<file path="src/rtl/led_pkg.sv">
// Shared constants and types for the multiplexed LED scan controller.
package led_pkg;

   localparam int N_DIG = 8;
   localparam int DIG_W = 5;

   typedef logic [DIG_W-1:0] dig_code_t;

   localparam dig_code_t CODE_ALL_ON = 5'h1F;
   localparam dig_code_t CODE_RESET  = 5'h00;

   typedef enum logic {BLANK, DRIVE} scan_state_t;

endpackage

</file>
<file path="src/rtl/led_scan_ctrl_rr_arb2.sv">
// Two-way round-robin arbiter: combinational grant, registered last winner.
module rr_arb2 (
   input  logic clk,
   input  logic rst_n,
   input  logic a_req,
   input  logic b_req,
   output logic a_gnt,
   output logic b_gnt
);

   // last_b=1 means B won most recently, so A takes the next tie
   logic last_b;

   always_comb begin
      a_gnt = a_req & (~b_req | last_b);
      b_gnt = b_req & (~a_req | ~last_b);
   end

   always_ff @(posedge clk or negedge rst_n) begin
      if (!rst_n)     last_b <= 1'b1;
      else if (a_gnt) last_b <= 1'b0;
      else if (b_gnt) last_b <= 1'b1;
   end

endmodule

</file>
<file path="src/rtl/led_scan_ctrl.sv">
// 8-digit LED scan controller with blanking gap and round-robin buffer writes.
// Optional LED_SCAN_CTRL_LAMP_TEST_EN adds a lamp_test input forcing all segments on.
module led_scan_ctrl
   import led_pkg::*;
#(
   parameter int F_CLK     = 50000000,
   parameter int F_SCAN    = 1000,
   parameter int BLANK_CYC = 16
) (
   input  logic              clk,
   input  logic              rst_n,
   input  logic              a_valid,
   input  logic [2:0]        a_addr,
   input  logic [DIG_W-1:0]  a_data,
   output logic              a_ready,
   input  logic              b_valid,
   input  logic [2:0]        b_addr,
   input  logic [DIG_W-1:0]  b_data,
   output logic              b_ready,
`ifdef LED_SCAN_CTRL_LAMP_TEST_EN
   input  logic              lamp_test,
`endif
   output logic [N_DIG-1:0]  cs,
   output logic [DIG_W-1:0]  dig_ctrl,
   output logic              frame_done
);

   localparam int DIV = F_CLK / F_SCAN;
   localparam int TW  = (DIV > 1) ? $clog2(DIV) : 1;
   localparam int BW  = $clog2(BLANK_CYC + 1) + 1;

   generate
      if (BLANK_CYC < 1 || BLANK_CYC >= DIV) begin : g_bad_cfg
         $error("led_scan_ctrl: BLANK_CYC must satisfy 1 <= BLANK_CYC < F_CLK/F_SCAN");
      end
   endgenerate

   scan_state_t      state_q, state_d;
   logic [TW-1:0]    tick;
   logic [BW-1:0]    bcnt;
   logic [2:0]       ptr;
   logic [N_DIG-1:0] cs_q;
   dig_code_t        dig_q;
   dig_code_t        dig_buf [N_DIG];
   logic             tick_wrap, load, leave;

   rr_arb2 u_arb (
      .clk   (clk),
      .rst_n (rst_n),
      .a_req (a_valid),
      .b_req (b_valid),
      .a_gnt (a_ready),
      .b_gnt (b_ready)
   );

   assign tick_wrap = (tick == TW'(DIV - 1));

   always_ff @(posedge clk or negedge rst_n) begin
      if (!rst_n)         tick <= '0;
      else if (tick_wrap) tick <= '0;
      else                tick <= tick + TW'(1);
   end

   always_comb begin
      state_d = state_q;
      load    = 1'b0;
      leave   = 1'b0;
      case (state_q)
         BLANK: if (bcnt == BW'(BLANK_CYC - 1)) begin
            state_d = DRIVE;
            load    = 1'b1;
         end
         DRIVE: if (tick_wrap) begin
            state_d = BLANK;
            leave   = 1'b1;
         end
         default: state_d = BLANK;
      endcase
   end

   always_ff @(posedge clk or negedge rst_n) begin
      if (!rst_n) begin
         state_q    <= BLANK;
         bcnt       <= '0;
         ptr        <= '0;
         cs_q       <= '1;
         dig_q      <= CODE_ALL_ON;
         frame_done <= 1'b0;
      end else begin
         state_q    <= state_d;
         frame_done <= leave && (ptr == 3'd7);
         if (leave)                 bcnt <= '0;
         else if (state_q == BLANK) bcnt <= bcnt + BW'(1);
         if (leave) ptr <= ptr + 3'd1;
         // the load sees the buffer before this edge's write lands
         if (load) begin
            cs_q  <= N_DIG'(1) << ptr;
            dig_q <= dig_buf[ptr];
         end else if (state_q == BLANK || leave) begin
            cs_q  <= '0;
         end
      end
   end

   always_ff @(posedge clk or negedge rst_n) begin
      if (!rst_n) begin
         for (int i = 0; i < N_DIG; i++) dig_buf[i] <= CODE_RESET;
      end else if (a_ready) begin
         dig_buf[a_addr] <= a_data;
      end else if (b_ready) begin
         dig_buf[b_addr] <= b_data;
      end
   end

`ifdef LED_SCAN_CTRL_LAMP_TEST_EN
   logic lamp_q;

   always_ff @(posedge clk or negedge rst_n) begin
      if (!rst_n) lamp_q <= 1'b0;
      else        lamp_q <= lamp_test;
   end

   assign cs       = lamp_q ? '1 : cs_q;
   assign dig_ctrl = lamp_q ? CODE_ALL_ON : dig_q;
`else
   assign cs       = cs_q;
   assign dig_ctrl = dig_q;
`endif

endmodule
</file>
<file path="config.mk">
export PLATFORM = asap7
export DESIGN_NAME = led_scan_ctrl
export DESIGN_NICKNAME = d
export VERILOG_FILES = /design/src/rtl/led_pkg.sv /design/src/rtl/led_scan_ctrl_rr_arb2.sv /design/src/rtl/led_scan_ctrl.sv
export SDC_FILE = /design/constraint.sdc
export NUM_CORES = 1
export LEC_CHECK = 0
export BUFFER_PORTS_ARGS = -buffer_cell BUFx2_ASAP7_75t_R
export CAP_MARGIN = 10
export CORE_ASPECT_RATIO = 1.4
export CORE_MARGIN = 1.2
export CORE_UTILIZATION = 37
export CORNER = BC
export CTS_CLUSTER_SIZE = 12
export DETAILED_ROUTE_END_ITERATION = 10
export HOLD_SLACK_MARGIN = 3.0
export RECOVER_POWER = 100
export SLEW_MARGIN = 20
export SYNTH_ARGS = -nofsm -noshare
export SYNTH_HDL_FRONTEND = slang
export SYNTH_SLANG_ARGS = --single-unit
</file>
<file path="constraint.sdc">
# times in ps, capacitances in fF
create_clock -name clk -period 338 [get_ports clk]
set_input_delay 0 -clock clk [delete_from_list [all_inputs] [get_ports clk]]
set_output_delay 0 -clock clk [all_outputs]
set_load 1 [all_outputs]
</file>
==> results of run 1 <==
-- registers in the layout, indices dropped and copies added, names as in the netlist --
name          flops
dig_buf          40
state_q           1
u_arb.last_b      1
dig_ctrl          5
frame_done        1
ptr               3
cs                8
bcnt              6
tick             16
-- through the flow --
step,utilization [%],power [W]
5_1_grt,46.3,0.000864
6_report,46.3,0.000837
4_1_cts,46.4,0.000839
2_1_floorplan,-,0.000527
3_3_place_gp,43.4,0.000569
3_5_place_dp,43.4,0.000570
-- final timing paths --
| check | from | end | slack [ps] | cells after the start |
|---|---|---|---|---|
| max | tick[0]$_DFF_PN0_ | tick[15]$_DFF_PN0_ | 104 | 5 |
| min | a_data[1] | dig_buf[16]$_DFFE_PN0P_ | 6 | 4 |
| max reg2reg | tick[0]$_DFF_PN0_ | tick[15]$_DFF_PN0_ | 104 | 5 |
| min reg2reg | dig_ctrl[4]$_DFFE_PN1P_ | dig_ctrl[4]$_DFFE_PN1P_ | 39 | 1 |
| max in group asynchronous | rst_n | dig_buf[34]$_DFFE_PN0P_ | 225 | 5 |
| min in group asynchronous | rst_n | bcnt[1]$_DFFE_PN0P_ | 14 | 4 |
-- layer usage --
metal / track usage, % / vias up / share of wire (%)
M3: 15.2 / 222 / 54
M4: 1.91 / 26 / 7.6
M6: 0 / 0 / 0
M7: 0 / - / 0
M5: 1.70 / 0 / 2.1
M2: 14.8 / 2556 / 36
M1: - / 1674 / -
-- cells by family (layout without fill, tap and decap cells) --
logic type | after synthesis | after routing | synth area share, %
AOI/OAI and AO/OA | 109 | 109 | 23.6
and+or+nand+nor | 109 | 109 | 16.4
DFF | 81 | 81 | 49.9
xor gates and xnor gates | 11 | 11 | 2.87
buffers and inverters | 87 | 168 | 7.23
other | 1 | 81 | 0.0711
-- what timing repair did --
action / in CTS / in global routing
setup endpoints to repair: 0 / 0
hold buffers: 39 / 0
hold endpoints to repair: 75 / 0
resized for setup: 0 / 0
-- power by group --
part	switching [W]	internal [W]
registers	0.0000320	0.000336
logic	0.0000923	0.000123
clock network	0.000119	0.000135
total	0.000243	0.000594
-- area by class of cell --
class / instances / area share [%]
Timing Repair Buffer: 78 / 7.66
Tap cell: 110 / 4.30
Sequential cell: 81 / 41.2
Tie cell: 81 / 4.75
Clock inverter: 1 / 0.0977
Multi-Input combinational cell: 229 / 35.2
Inverter: 74 / 4.34
Clock buffer: 15 / 2.50
-- worst reg2reg max path: cells and delay by family (launching register included) --
family                    cells  stage delay, ps
xor gates and xnor gates      1              27
and+or+nand+nor               4             138
DFF                           1              56
-- cell usage after synthesis, drive strengths merged --
cell type	n
DFFASRHQN	81
INV	74
AO222	40
AND2	34
AO21	27
AND3	20
AND4	13
BUF	13
OAI21	13
OR3	12
NOR2	9
AO22	8
AO32	8
NAND2	7
OR2	6
OR4	6
XNOR2	6
OA21	5
XOR2	5
OAI22	4
AOI21	2
AO221	1
AOI211	1
NOR3	1
OR5	1
TIEHI	1
==> results.sh, run 1 <==
export IMPL_setup_repair_after_global_routing_missed_its_margin="no"
export IMPL_critPathMostFrequentCell="OR3x1_ASAP7_75t_R"
export IMPL_required_time_of_the_critical_path_ps=372
export IMPL_worst_endpoint_arrival_ps=267
export IMPL_finalNetCount=574
export IMPL_max_cap_violations=0
export IMPL_gp_routability_congestion=0.538
export IMPL_status="completed"
export IMPL_timing_final_crit_period_ps=234
export IMPL_core_region_area_sq_um=161
export IMPL_m3WireLength_microns=706
export IMPL_worst_path_dominant_cell_family="simple AND/OR/NAND/NOR gates"
export IMPL_dieWidth_microns=13.3
export IMPL_synth_area_leader_cell="DFFASRHQNx1_ASAP7_75t_R"
export IMPL_clock_sink_count=81
export IMPL_crit_path_end_kind="register"
export IMPL_hold_class="in2reg"
export IMPL_timing_worst_slew_pin_value_ps=141
export IMPL_dr_wl_m4_microns=100
export IMPL_hpwlAfterDp_microns=952
export IMPL_clock_path_buffers=2
export IMPL_finalInstanceArea_sq_um=74.6
export IMPL_totalWireLength_microns=1310
export IMPL_post_drt_wl_per_cell_microns=1.96
export IMPL_dr_total_vias=4478
export IMPL_max_clock_freq_mhz=4280
export IMPL_grt_first_pass_wirelength_microns=2070
export IMPL_worstPathCellList="OR4x1 -> OR3x1 -> OR3x1 -> XOR2x2 -> AND2x4"
export IMPL_syn_instance_count=398
export IMPL_finalHoldWorstSlack_ps=5.70
export IMPL_n_antenna_cell=0
export IMPL_finalCritPeriodShare_pct=69.1
export IMPL_via_count_of_the_first_global_routing_pass=4080
export IMPL_synth_area_sq_um=61.5
export IMPL_detailedRoute_firstPassIterationCount=4
export IMPL_placementRows=55
export IMPL_sequential_cell_area_sq_um=30.7
export IMPL_m2_layer_wirelength_in_the_final_routing_microns=477
export IMPL_grt_max_degree=37
export IMPL_p_leak_nw=33.8
export IMPL_skew_pair_late_insertion_delay_ps=48
export IMPL_yosysSeqAreaShare_pct=49.9
export IMPL_cts_buffers_inserted=9
export IMPL_hold_viol=0
export IMPL_crit_buf_inv=0
export IMPL_htreeDepth=3
export IMPL_globalRouteOverflowTotal=0
export IMPL_critical_path_max_fanout=8
export IMPL_synth_cell_types=32
export IMPL_ant_nets=0
export IMPL_post_layout_nonfiller_instances=669
export IMPL_placement_io_buffers=35
export IMPL_top_level_ports=36
export IMPL_die_height_microns=17.7
export IMPL_ir_worst_vdd_uv=3290
export IMPL_critPathSlowestCell="DFFASRHQNx1_ASAP7_75t_R"
export IMPL_synthTopCellsByArea="DFFASRHQNx1_ASAP7_75t_R, AO222x2_ASAP7_75t_R, INVx1_ASAP7_75t_R"
export IMPL_worst_slew_margin_rel_pct=56.1
export IMPL_ys_seq_elements=81
export IMPL_final_skew_ps=3.60
export IMPL_yosysWarningCount=1
export IMPL_avgViaCountPerCell=6.69
export IMPL_postSynthAreaPerCell_sq_um=0.155
export IMPL_dpl_instance_area_sq_um=69.9
export IMPL_layout_filler_cell_count=823
export IMPL_place_ws_ps=109
export IMPL_drc=0
export IMPL_dp_cells=614
export IMPL_drive_gt1_share_pct=34.0
export IMPL_starting_density_of_the_core_pct=38.2
export IMPL_criticalPathCategory="reg2reg"
export IMPL_final_critical_path_setup_slack_ps=104
export IMPL_total_grt_usage_pct=6.94
export IMPL_synth_top_cell_area_share_pct=49.9
export IMPL_mostFrequentLayoutCells="DFFASRHQNx1_ASAP7_75t_R, TIEHIx1_ASAP7_75t_R, BUFx2_ASAP7_75t_R"
export IMPL_post_cts_setup_buffer_count=0
export IMPL_setup_violations_final=0
export IMPL_cp_start_kind="register"
export IMPL_area_delta_synth_final_pct=21.2
export IMPL_power_density_nw_per_um2=11200
export IMPL_root_buffer="BUFx4_ASAP7_75t_R"
export IMPL_setup_tns_final_ps=0
export IMPL_cts_tree="built"
export IMPL_clkSlewWorstSetupHoldPaths_ps=18
export IMPL_drt_initial_drc_count=111
export IMPL_fp_dieArea_sq_um=235
export IMPL_max_stage_delay_ps=56
export IMPL_multi_input_area_sq_um=26.2
export IMPL_timing_max_transition_violations_final=0
Power figures use the tool's default switching activity.
==> inputs of run 2 (changes only) <==
--- a/config.mk
+++ b/config.mk
@@ -5,6 +5,7 @@
 export SDC_FILE = /design/constraint.sdc
 export NUM_CORES = 1
 export LEC_CHECK = 0
+export ABC_AREA = 1
 export BUFFER_PORTS_ARGS = -buffer_cell BUFx2_ASAP7_75t_R
 export CAP_MARGIN = 10
 export CORE_ASPECT_RATIO = 1.4
==> constraint.sdc (replaced) <==
# times in ps, capacitances in fF
create_clock -name clk -period 220 [get_ports clk]
set_input_delay 0 -clock clk [delete_from_list [all_inputs] [get_ports clk]]
set_output_delay 0 -clock clk [all_outputs]
set_load 1 [all_outputs]
==> results.sh, run 2 <==
export IMPL_status="completed"
export IMPL_skew_pair_late_insertion_delay_ps=49
export IMPL_yosys_top_cells_count="INVx1_ASAP7_75t_R, DFFASRHQNx1_ASAP7_75t_R, AOI22x1_ASAP7_75t_R, OAI21x1_ASAP7_75t_R, NAND2x1_ASAP7_75t_R"
export IMPL_globalRouteOverflowTotal=0
export IMPL_setup_tns_final_ps=0
export IMPL_core_region_area_sq_um=202
export IMPL_post_layout_nonfiller_instances=875
export IMPL_final_common_cell="BUFx2_ASAP7_75t_R"
export IMPL_synth_flop_cell="DFFASRHQNx1_ASAP7_75t_R"
export IMPL_ir_worst_vdd_uv=4570
export IMPL_max_clock_freq_mhz=4780
export IMPL_ys_seq_elements=81
export IMPL_critical_path_max_fanout=10
export IMPL_layout_filler_cell_count=1047
export IMPL_clkSlewWorstSetupHoldPaths_ps=20
export IMPL_synth_most_common_cell="INVx1_ASAP7_75t_R"
export IMPL_worst_r2r_setup_slack_ps=11
export IMPL_cts_buffers_inserted=9
export IMPL_totalWireLength_microns=1580
export IMPL_htreeDepth=3
export IMPL_n_antenna_cell=0
export IMPL_grt_first_pass_wirelength_microns=2570
export IMPL_dp_cells=784
export IMPL_drc=0
export IMPL_dieWidth_microns=14.6
export IMPL_critPathSlowestCell="DFFASRHQNx1_ASAP7_75t_R"
export IMPL_worstHoldEndpoint="dig_buf[0]$_DFFE_PN0P_"
export IMPL_hold_class="in2reg"
export IMPL_largest_reg_by_ff_count="dig_buf"
export IMPL_synthTopCellsByArea="DFFASRHQNx1_ASAP7_75t_R, AOI22x1_ASAP7_75t_R, OAI21x1_ASAP7_75t_R"
export IMPL_critPathMostFrequentCell="AOI21x1_ASAP7_75t_R"
export IMPL_synth_area_leader_cell="DFFASRHQNx1_ASAP7_75t_R"
export IMPL_yosysWarningCount=1
export IMPL_area_delta_synth_final_pct=20.3
export IMPL_crit_buf_inv=3
export IMPL_max_stage_delay_ps=42
export IMPL_min_from="b_addr[0]"
export IMPL_starting_density_of_the_core_pct=37.9
export IMPL_power_density_nw_per_um2=13400
export IMPL_avgViaCountPerCell=6.17
export IMPL_worstPathCellList="INVx1 -> OAI21x1 -> INVx5 -> NAND2x1 -> AOI21x1 -> NOR2x1 -> AOI21x1 -> BUFx2"
export IMPL_ant_nets=0
export IMPL_postLayoutCoreUtil_pct=45.6
export IMPL_dr_wl_m4_microns=102
export IMPL_netSwitchingFraction_pct=37.0
export IMPL_drive_gt1_share_pct=24.2
export IMPL_finalNetCount=766
export IMPL_post_cts_resize_count=0
export IMPL_m3WireLength_microns=893
export IMPL_placement_io_buffers=35
export IMPL_synth_cell_types=29
export IMPL_mostFrequentLayoutCells="BUFx2_ASAP7_75t_R, INVx1_ASAP7_75t_R, DFFASRHQNx1_ASAP7_75t_R, TIEHIx1_ASAP7_75t_R"
export IMPL_drt_initial_drc_count=71
export IMPL_p_leak_nw=48.5
export IMPL_criticalPathCategory="reg2reg"
export IMPL_timing_final_crit_period_ps=209
export IMPL_cp_start_kind="register"
export IMPL_dr_total_vias=5403
export IMPL_regToRegEndpoint="dig_buf[35]$_DFFE_PN0P_"
export IMPL_comb_power_share_pct=28.7
export IMPL_syn_instance_count=556
export IMPL_finalCritPeriodShare_pct=95.0
export IMPL_placementRows=62
export IMPL_gp_routability_congestion=0.564
export IMPL_holdPathStages=5
export IMPL_pwr_share_seq_pct=40.8
export IMPL_worst_path_dominant_cell_family="compound AO/OA/AOI/OAI gates"
export IMPL_final_skew_ps=3.87
export IMPL_detailedRoute_firstPassIterationCount=4
export IMPL_worst_slew_margin_rel_pct=70.1
export IMPL_via_count_of_the_first_global_routing_pass=5041
export IMPL_worst_endpoint_arrival_ps=246
export IMPL_required_time_of_the_critical_path_ps=257
export IMPL_root_buffer="BUFx4_ASAP7_75t_R"
export IMPL_timing_max_transition_violations_final=0
export IMPL_share_clk_of_total_power_pct=30.5
export IMPL_die_height_microns=19.4
export IMPL_hpwlAfterDp_microns=1150
export IMPL_timing_worst_slew_pin_value_ps=95.7
export IMPL_setup_repair_after_global_routing_missed_its_margin="no"
export IMPL_crit_path_end_kind="register"
export IMPL_cts_tree="built"
export IMPL_place_ws_ps=16.8
export IMPL_intPower_w=0.000777
export IMPL_total_grt_usage_pct=7.09
export IMPL_max_cap_violations=0
export IMPL_yosysSeqAreaShare_pct=40.0
export IMPL_finalHoldWorstSlack_ps=5.28
export IMPL_fp_dieArea_sq_um=283
export IMPL_ff2ff_path_depth=8
export IMPL_switching_power_w=0.000456
export IMPL_postSynthAreaPerCell_sq_um=0.138
export IMPL_clock_path_buffers=2
export IMPL_highest_routing_layer_actually_used="M5"
export IMPL_grt_max_degree=25
export IMPL_final_critical_path_setup_slack_ps=10.9
export IMPL_synth_area_sq_um=76.8
export IMPL_post_drt_wl_per_cell_microns=1.81
export IMPL_setup_violations_final=0
export IMPL_largest_register_ff_count=40
export IMPL_hold_viol=0
export IMPL_top_level_ports=36
export IMPL_synth_top_cell_area_share_pct=40.0
export IMPL_clock_sink_count=81
export IMPL_regToRegStartpoint="u_arb.last_b$_DFFE_PN1P_"
export IMPL_m2_layer_wirelength_in_the_final_routing_microns=562
export IMPL_async_flop_share_pct=100
==> run 2: cell count changes after synthesis, sizes merged, moves of 15 or more <==
cell and change:
OAI21 +42, AOI21 +32, AND2 -19, AO222 -40, BUF +15, AOI22 +55
INV +26, NOR2 +43, NAND2 +50, AO21 -20
==> run 2: worst reg2reg max path, stage delays in order (launching register included) <==
cell and delay, ps:
DFFASRHQNx1_ASAP7_75t_R 42, INVx1_ASAP7_75t_R 12, OAI21x1_ASAP7_75t_R 24, INVx5_ASAP7_75t_R 19, NAND2x1_ASAP7_75t_R 14, AOI21x1_ASAP7_75t_R 42
NOR2x1_ASAP7_75t_R 20, AOI21x1_ASAP7_75t_R 12, BUFx2_ASAP7_75t_R 15
==> run 2: cell families after synthesis <==
logic type / Yosys count / synth area share, %
AOI/OAI and AO/OA: 155 / 25.3
DFF: 81 / 40.0
xor gates and xnor gates: 11 / 2.30
buffers and inverters: 128 / 9.64
other: 1 / 0.0569
and+or+nand+nor: 180 / 22.7
==> run 2: power groups by stage <==
| stage | logic (W) | registers, W | clock network (W) |
|---|---|---|---|
| 2_1_floorplan | 0.000269 | 0.000514 | 0 |
| 3_3_place_gp | 0.000320 | 0.000516 | 0 |
| 3_5_place_dp | 0.000324 | 0.000516 | 0 |
| 4_1_cts | 0.000351 | 0.000504 | 0.000380 |
| 5_1_grt | 0.000376 | 0.000506 | 0.000398 |
| 6_report | 0.000354 | 0.000503 | 0.000376 |
==> run 2: layer usage <==
layer  vias up  track usage (%)
M3         197             15.7
M7           -                0
M2        3060             15.0
M6           0                0
M4          28             1.76
M1        2118                -
M5           0             1.70
==> run 2: cell type report <==
type | count | area, sq um | area share, %
Clock inverter | 5 | 0.437 | 0.473
Multi-Input combinational cell | 346 | 38.5 | 41.7
Clock buffer | 11 | 1.33 | 1.44
Inverter | 100 | 4.64 | 5.02
Sequential cell | 81 | 30.7 | 33.2
Timing Repair Buffer | 127 | 9.58 | 10.4
Tap cell | 124 | 3.62 | 3.91
Tie cell | 81 | 3.54 | 3.84
==> run 2: worst max path at each step <==
stage	start	end	slack (ps)	cells past startpoint
after floorplan	tick[15]$_DFF_PN0_	bcnt[0]$_DFFE_PN0P_	39	9
after global placement	u_arb.last_b$_DFFE_PN1P_	dig_buf[3]$_DFFE_PN0P_	21	7
after detailed placement	u_arb.last_b$_DFFE_PN1P_	dig_buf[4]$_DFFE_PN0P_	17	7
after CTS	u_arb.last_b$_DFFE_PN1P_	dig_buf[11]$_DFFE_PN0P_	4	8
after global routing	u_arb.last_b$_DFFE_PN1P_	dig_buf[35]$_DFFE_PN0P_	2	8
final	u_arb.last_b$_DFFE_PN1P_	dig_buf[35]$_DFFE_PN0P_	11	8
==> run 2: repair_timing <==
item,CTS,global route
endpoints found under the setup margin,0,6
hold buffers,67,0
hold endpoints to repair,65,0
setup buffers,0,8
==> run 2: per-stage QoR <==
step                instance area (sq um)  power (W)
floorplan                            80.3   0.000784
global placement                     85.2   0.000836
detailed placement                   85.2   0.000840
CTS                                  91.8    0.00124
global route                         92.4    0.00128
finish                               92.4    0.00123
==> inputs of run 3 (changes only) <==
--- a/config.mk
+++ b/config.mk
@@ -15,7 +15,6 @@
 export CTS_CLUSTER_SIZE = 12
 export DETAILED_ROUTE_END_ITERATION = 10
 export HOLD_SLACK_MARGIN = 3.0
-export RECOVER_POWER = 100
 export SLEW_MARGIN = 20
 export SYNTH_ARGS = -nofsm -noshare
 export SYNTH_HDL_FRONTEND = slang
==> constraint.sdc (replaced) <==
# times in ps, capacitances in fF
create_clock -name clk -period 190 [get_ports clk]
set_input_delay 0 -clock clk [delete_from_list [all_inputs] [get_ports clk]]
set_output_delay 0 -clock clk [all_outputs]
set_load 2 [all_outputs]
==> results.sh, run 3 (same netlist as run 2, synthesis figures left out) <==
export IMPL_grt_max_degree=25
export IMPL_setup_repair_after_global_routing_missed_its_margin="no"
export IMPL_max_cap_violations=0
export IMPL_timing_final_crit_period_ps=184
export IMPL_detailedRoute_firstPassIterationCount=4
export IMPL_netSwitchingFraction_pct=38.2
export IMPL_critical_path_cell_count=8
export IMPL_worst_path_dominant_cell_family="buffers and inverters"
export IMPL_crit_start="u_arb.last_b$_DFFE_PN1P_"
export IMPL_criticalPathCategory="reg2reg"
export IMPL_worstPathCellList="INVx1 -> OAI21x1 -> BUFx3 -> NAND2x1 -> AOI21x1 -> BUFx3 -> NOR2x1 -> AOI21x1"
export IMPL_drc=0
export IMPL_setup_violations_final=0
export IMPL_hold_class="in2reg"
export IMPL_area_delta_synth_final_pct=20.1
export IMPL_n_antenna_cell=0
export IMPL_cts_buffers_inserted=9
export IMPL_final_common_cell="INVx1_ASAP7_75t_R"
export IMPL_via_count_of_the_first_global_routing_pass=5255
export IMPL_switching_power_w=0.000533
export IMPL_htreeDepth=3
export IMPL_intPower_w=0.000863
export IMPL_postLayoutCoreUtil_pct=45.6
export IMPL_critical_path_max_fanout=10
export IMPL_layout_filler_cell_count=1039
export IMPL_drt_initial_drc_count=81
export IMPL_critPathSlowestCell="DFFASRHQNx1_ASAP7_75t_R"
export IMPL_timing_max_transition_violations_final=0
export IMPL_avgViaCountPerCell=6.12
export IMPL_placement_io_buffers=35
export IMPL_final_skew_ps=3.66
export IMPL_largest_reg_by_ff_count="dig_buf"
export IMPL_power_density_nw_per_um2=15100
export IMPL_setup_tns_final_ps=0
export IMPL_pwr_share_seq_pct=41.8
export IMPL_globalRouteOverflowTotal=0
export IMPL_die_height_microns=19.4
export IMPL_drive_gt1_share_pct=23.7
export IMPL_largest_register_ff_count=40
export IMPL_total_grt_usage_pct=7.16
export IMPL_hpwlAfterDp_microns=1200
export IMPL_final_critical_path_setup_slack_ps=5.80
export IMPL_ant_nets=0
export IMPL_crit_buf_inv=3
export IMPL_regToRegEndpoint="dig_buf[39]$_DFFE_PN0P_"
export IMPL_crit_path_end_kind="register"
export IMPL_dr_total_vias=5313
export IMPL_mostFrequentLayoutCells="INVx1_ASAP7_75t_R, BUFx2_ASAP7_75t_R, DFFASRHQNx1_ASAP7_75t_R, TIEHIx1_ASAP7_75t_R"
export IMPL_max_stage_delay_ps=42
export IMPL_skew_pair_late_insertion_delay_ps=50
export IMPL_min_from="b_addr[0]"
export IMPL_regToRegStartpoint="u_arb.last_b$_DFFE_PN1P_"
export IMPL_clock_path_buffers=2
export IMPL_totalWireLength_microns=1600
export IMPL_place_ws_ps=3.56
export IMPL_clock_sink_count=81
export IMPL_finalInstanceArea_sq_um=92.3
export IMPL_placementRows=62
export IMPL_starting_density_of_the_core_pct=37.9
export IMPL_p_leak_nw=48.7
export IMPL_max_clock_freq_mhz=5430
export IMPL_timing_worst_slew_pin_value_ps=94.3
export IMPL_holdPathStages=5
export IMPL_cp_start_kind="register"
export IMPL_finalNetCount=759
export IMPL_ir_worst_vdd_uv=4300
export IMPL_root_buffer="BUFx4_ASAP7_75t_R"
export IMPL_required_time_of_the_critical_path_ps=226
export IMPL_comb_power_share_pct=29.3
export IMPL_worst_slew_margin_rel_pct=70.5
export IMPL_core_region_area_sq_um=202
export IMPL_dpl_instance_area_sq_um=86.9
export IMPL_total_power_w=0.00140
export IMPL_grt_first_pass_wirelength_microns=2610
export IMPL_worstHoldEndpoint="dig_buf[14]$_DFFE_PN0P_"
export IMPL_hold_viol=0
export IMPL_post_drt_wl_per_cell_microns=1.84
export IMPL_gp_routability_congestion=0.532
export IMPL_top_level_ports=36
export IMPL_finalCritPeriodShare_pct=96.9
export IMPL_dieWidth_microns=14.6
export IMPL_share_clk_of_total_power_pct=28.9
export IMPL_status="completed"
export IMPL_cts_tree="built"
export IMPL_fp_dieArea_sq_um=283
export IMPL_worst_r2r_setup_slack_ps=6
export IMPL_ff2ff_path_depth=8
export IMPL_worst_endpoint_arrival_ps=220
export IMPL_clkSlewWorstSetupHoldPaths_ps=20
run 3: tightest hold or removal path, delay by kind of cell:
family | cells | cell delay, ps
AOI/OAI and AO/OA | 2 | 18
and+or+nand+nor | 2 | 33
buffers and inverters | 1 | 14
run 3: timing repair:
action,in CTS,in global routing
endpoints found under the setup margin,4,28
pin swaps,1,1
gates cloned,0,0
setup buffers,0,1
resized for setup,1,0
hold buffers,49,1
hold endpoints to repair,69,2
run 3: how the worst max path moves through the flow:
stage / to / slack (ps)
2_1_floorplan: bcnt[0]$_DFFE_PN0P_ / 9
3_3_place_gp: dig_buf[7]$_DFFE_PN0P_ / 6
3_5_place_dp: dig_buf[11]$_DFFE_PN0P_ / 4
4_1_cts: dig_buf[23]$_DFFE_PN0P_ / 2
5_1_grt: dig_buf[16]$_DFFE_PN0P_ / 0.3
6_report: dig_buf[39]$_DFFE_PN0P_ / 6
run 3: routing by layer:
metal,vias to the layer above,GRT usage [%],routed length [microns]
M7,-,0,0
M6,0,0,0
M5,0,1.71,25
M4,23,1.75,101
M3,203,16.3,900
M2,2983,14.7,572
M1,2104,-,-
run 3: power by group through the flow:
stage	combinational [W]	sequential [W]	clock, W
floorplan	0.000316	0.000596	0
global placement	0.000382	0.000598	0
detailed placement	0.000386	0.000599	0
CTS	0.000409	0.000584	0.000411
global route	0.000434	0.000587	0.000429
finish	0.000409	0.000583	0.000404
run 3: cell type report:
cell class              count  area, sq um  share of cell area (%)
multi-input cells         346         38.7                    41.9
flip-flops and latches     81         30.7                    33.3
repair buffers            120         9.52                    10.3
inverters                 100         4.64                    5.02
well taps                 124         3.62                    3.92
tie cells                  81         3.54                    3.84
clock buffers              10         1.09                    1.19
clock inverters             6        0.510                   0.553
run 3: metrics by stage:
step	instances	hold WS, ps
after detailed placement	801	29.2
after CTS	866	3.03
after floorplan	636	-25.8
after global placement	801	29.3
final	868	5.02
after global routing	868	4.35
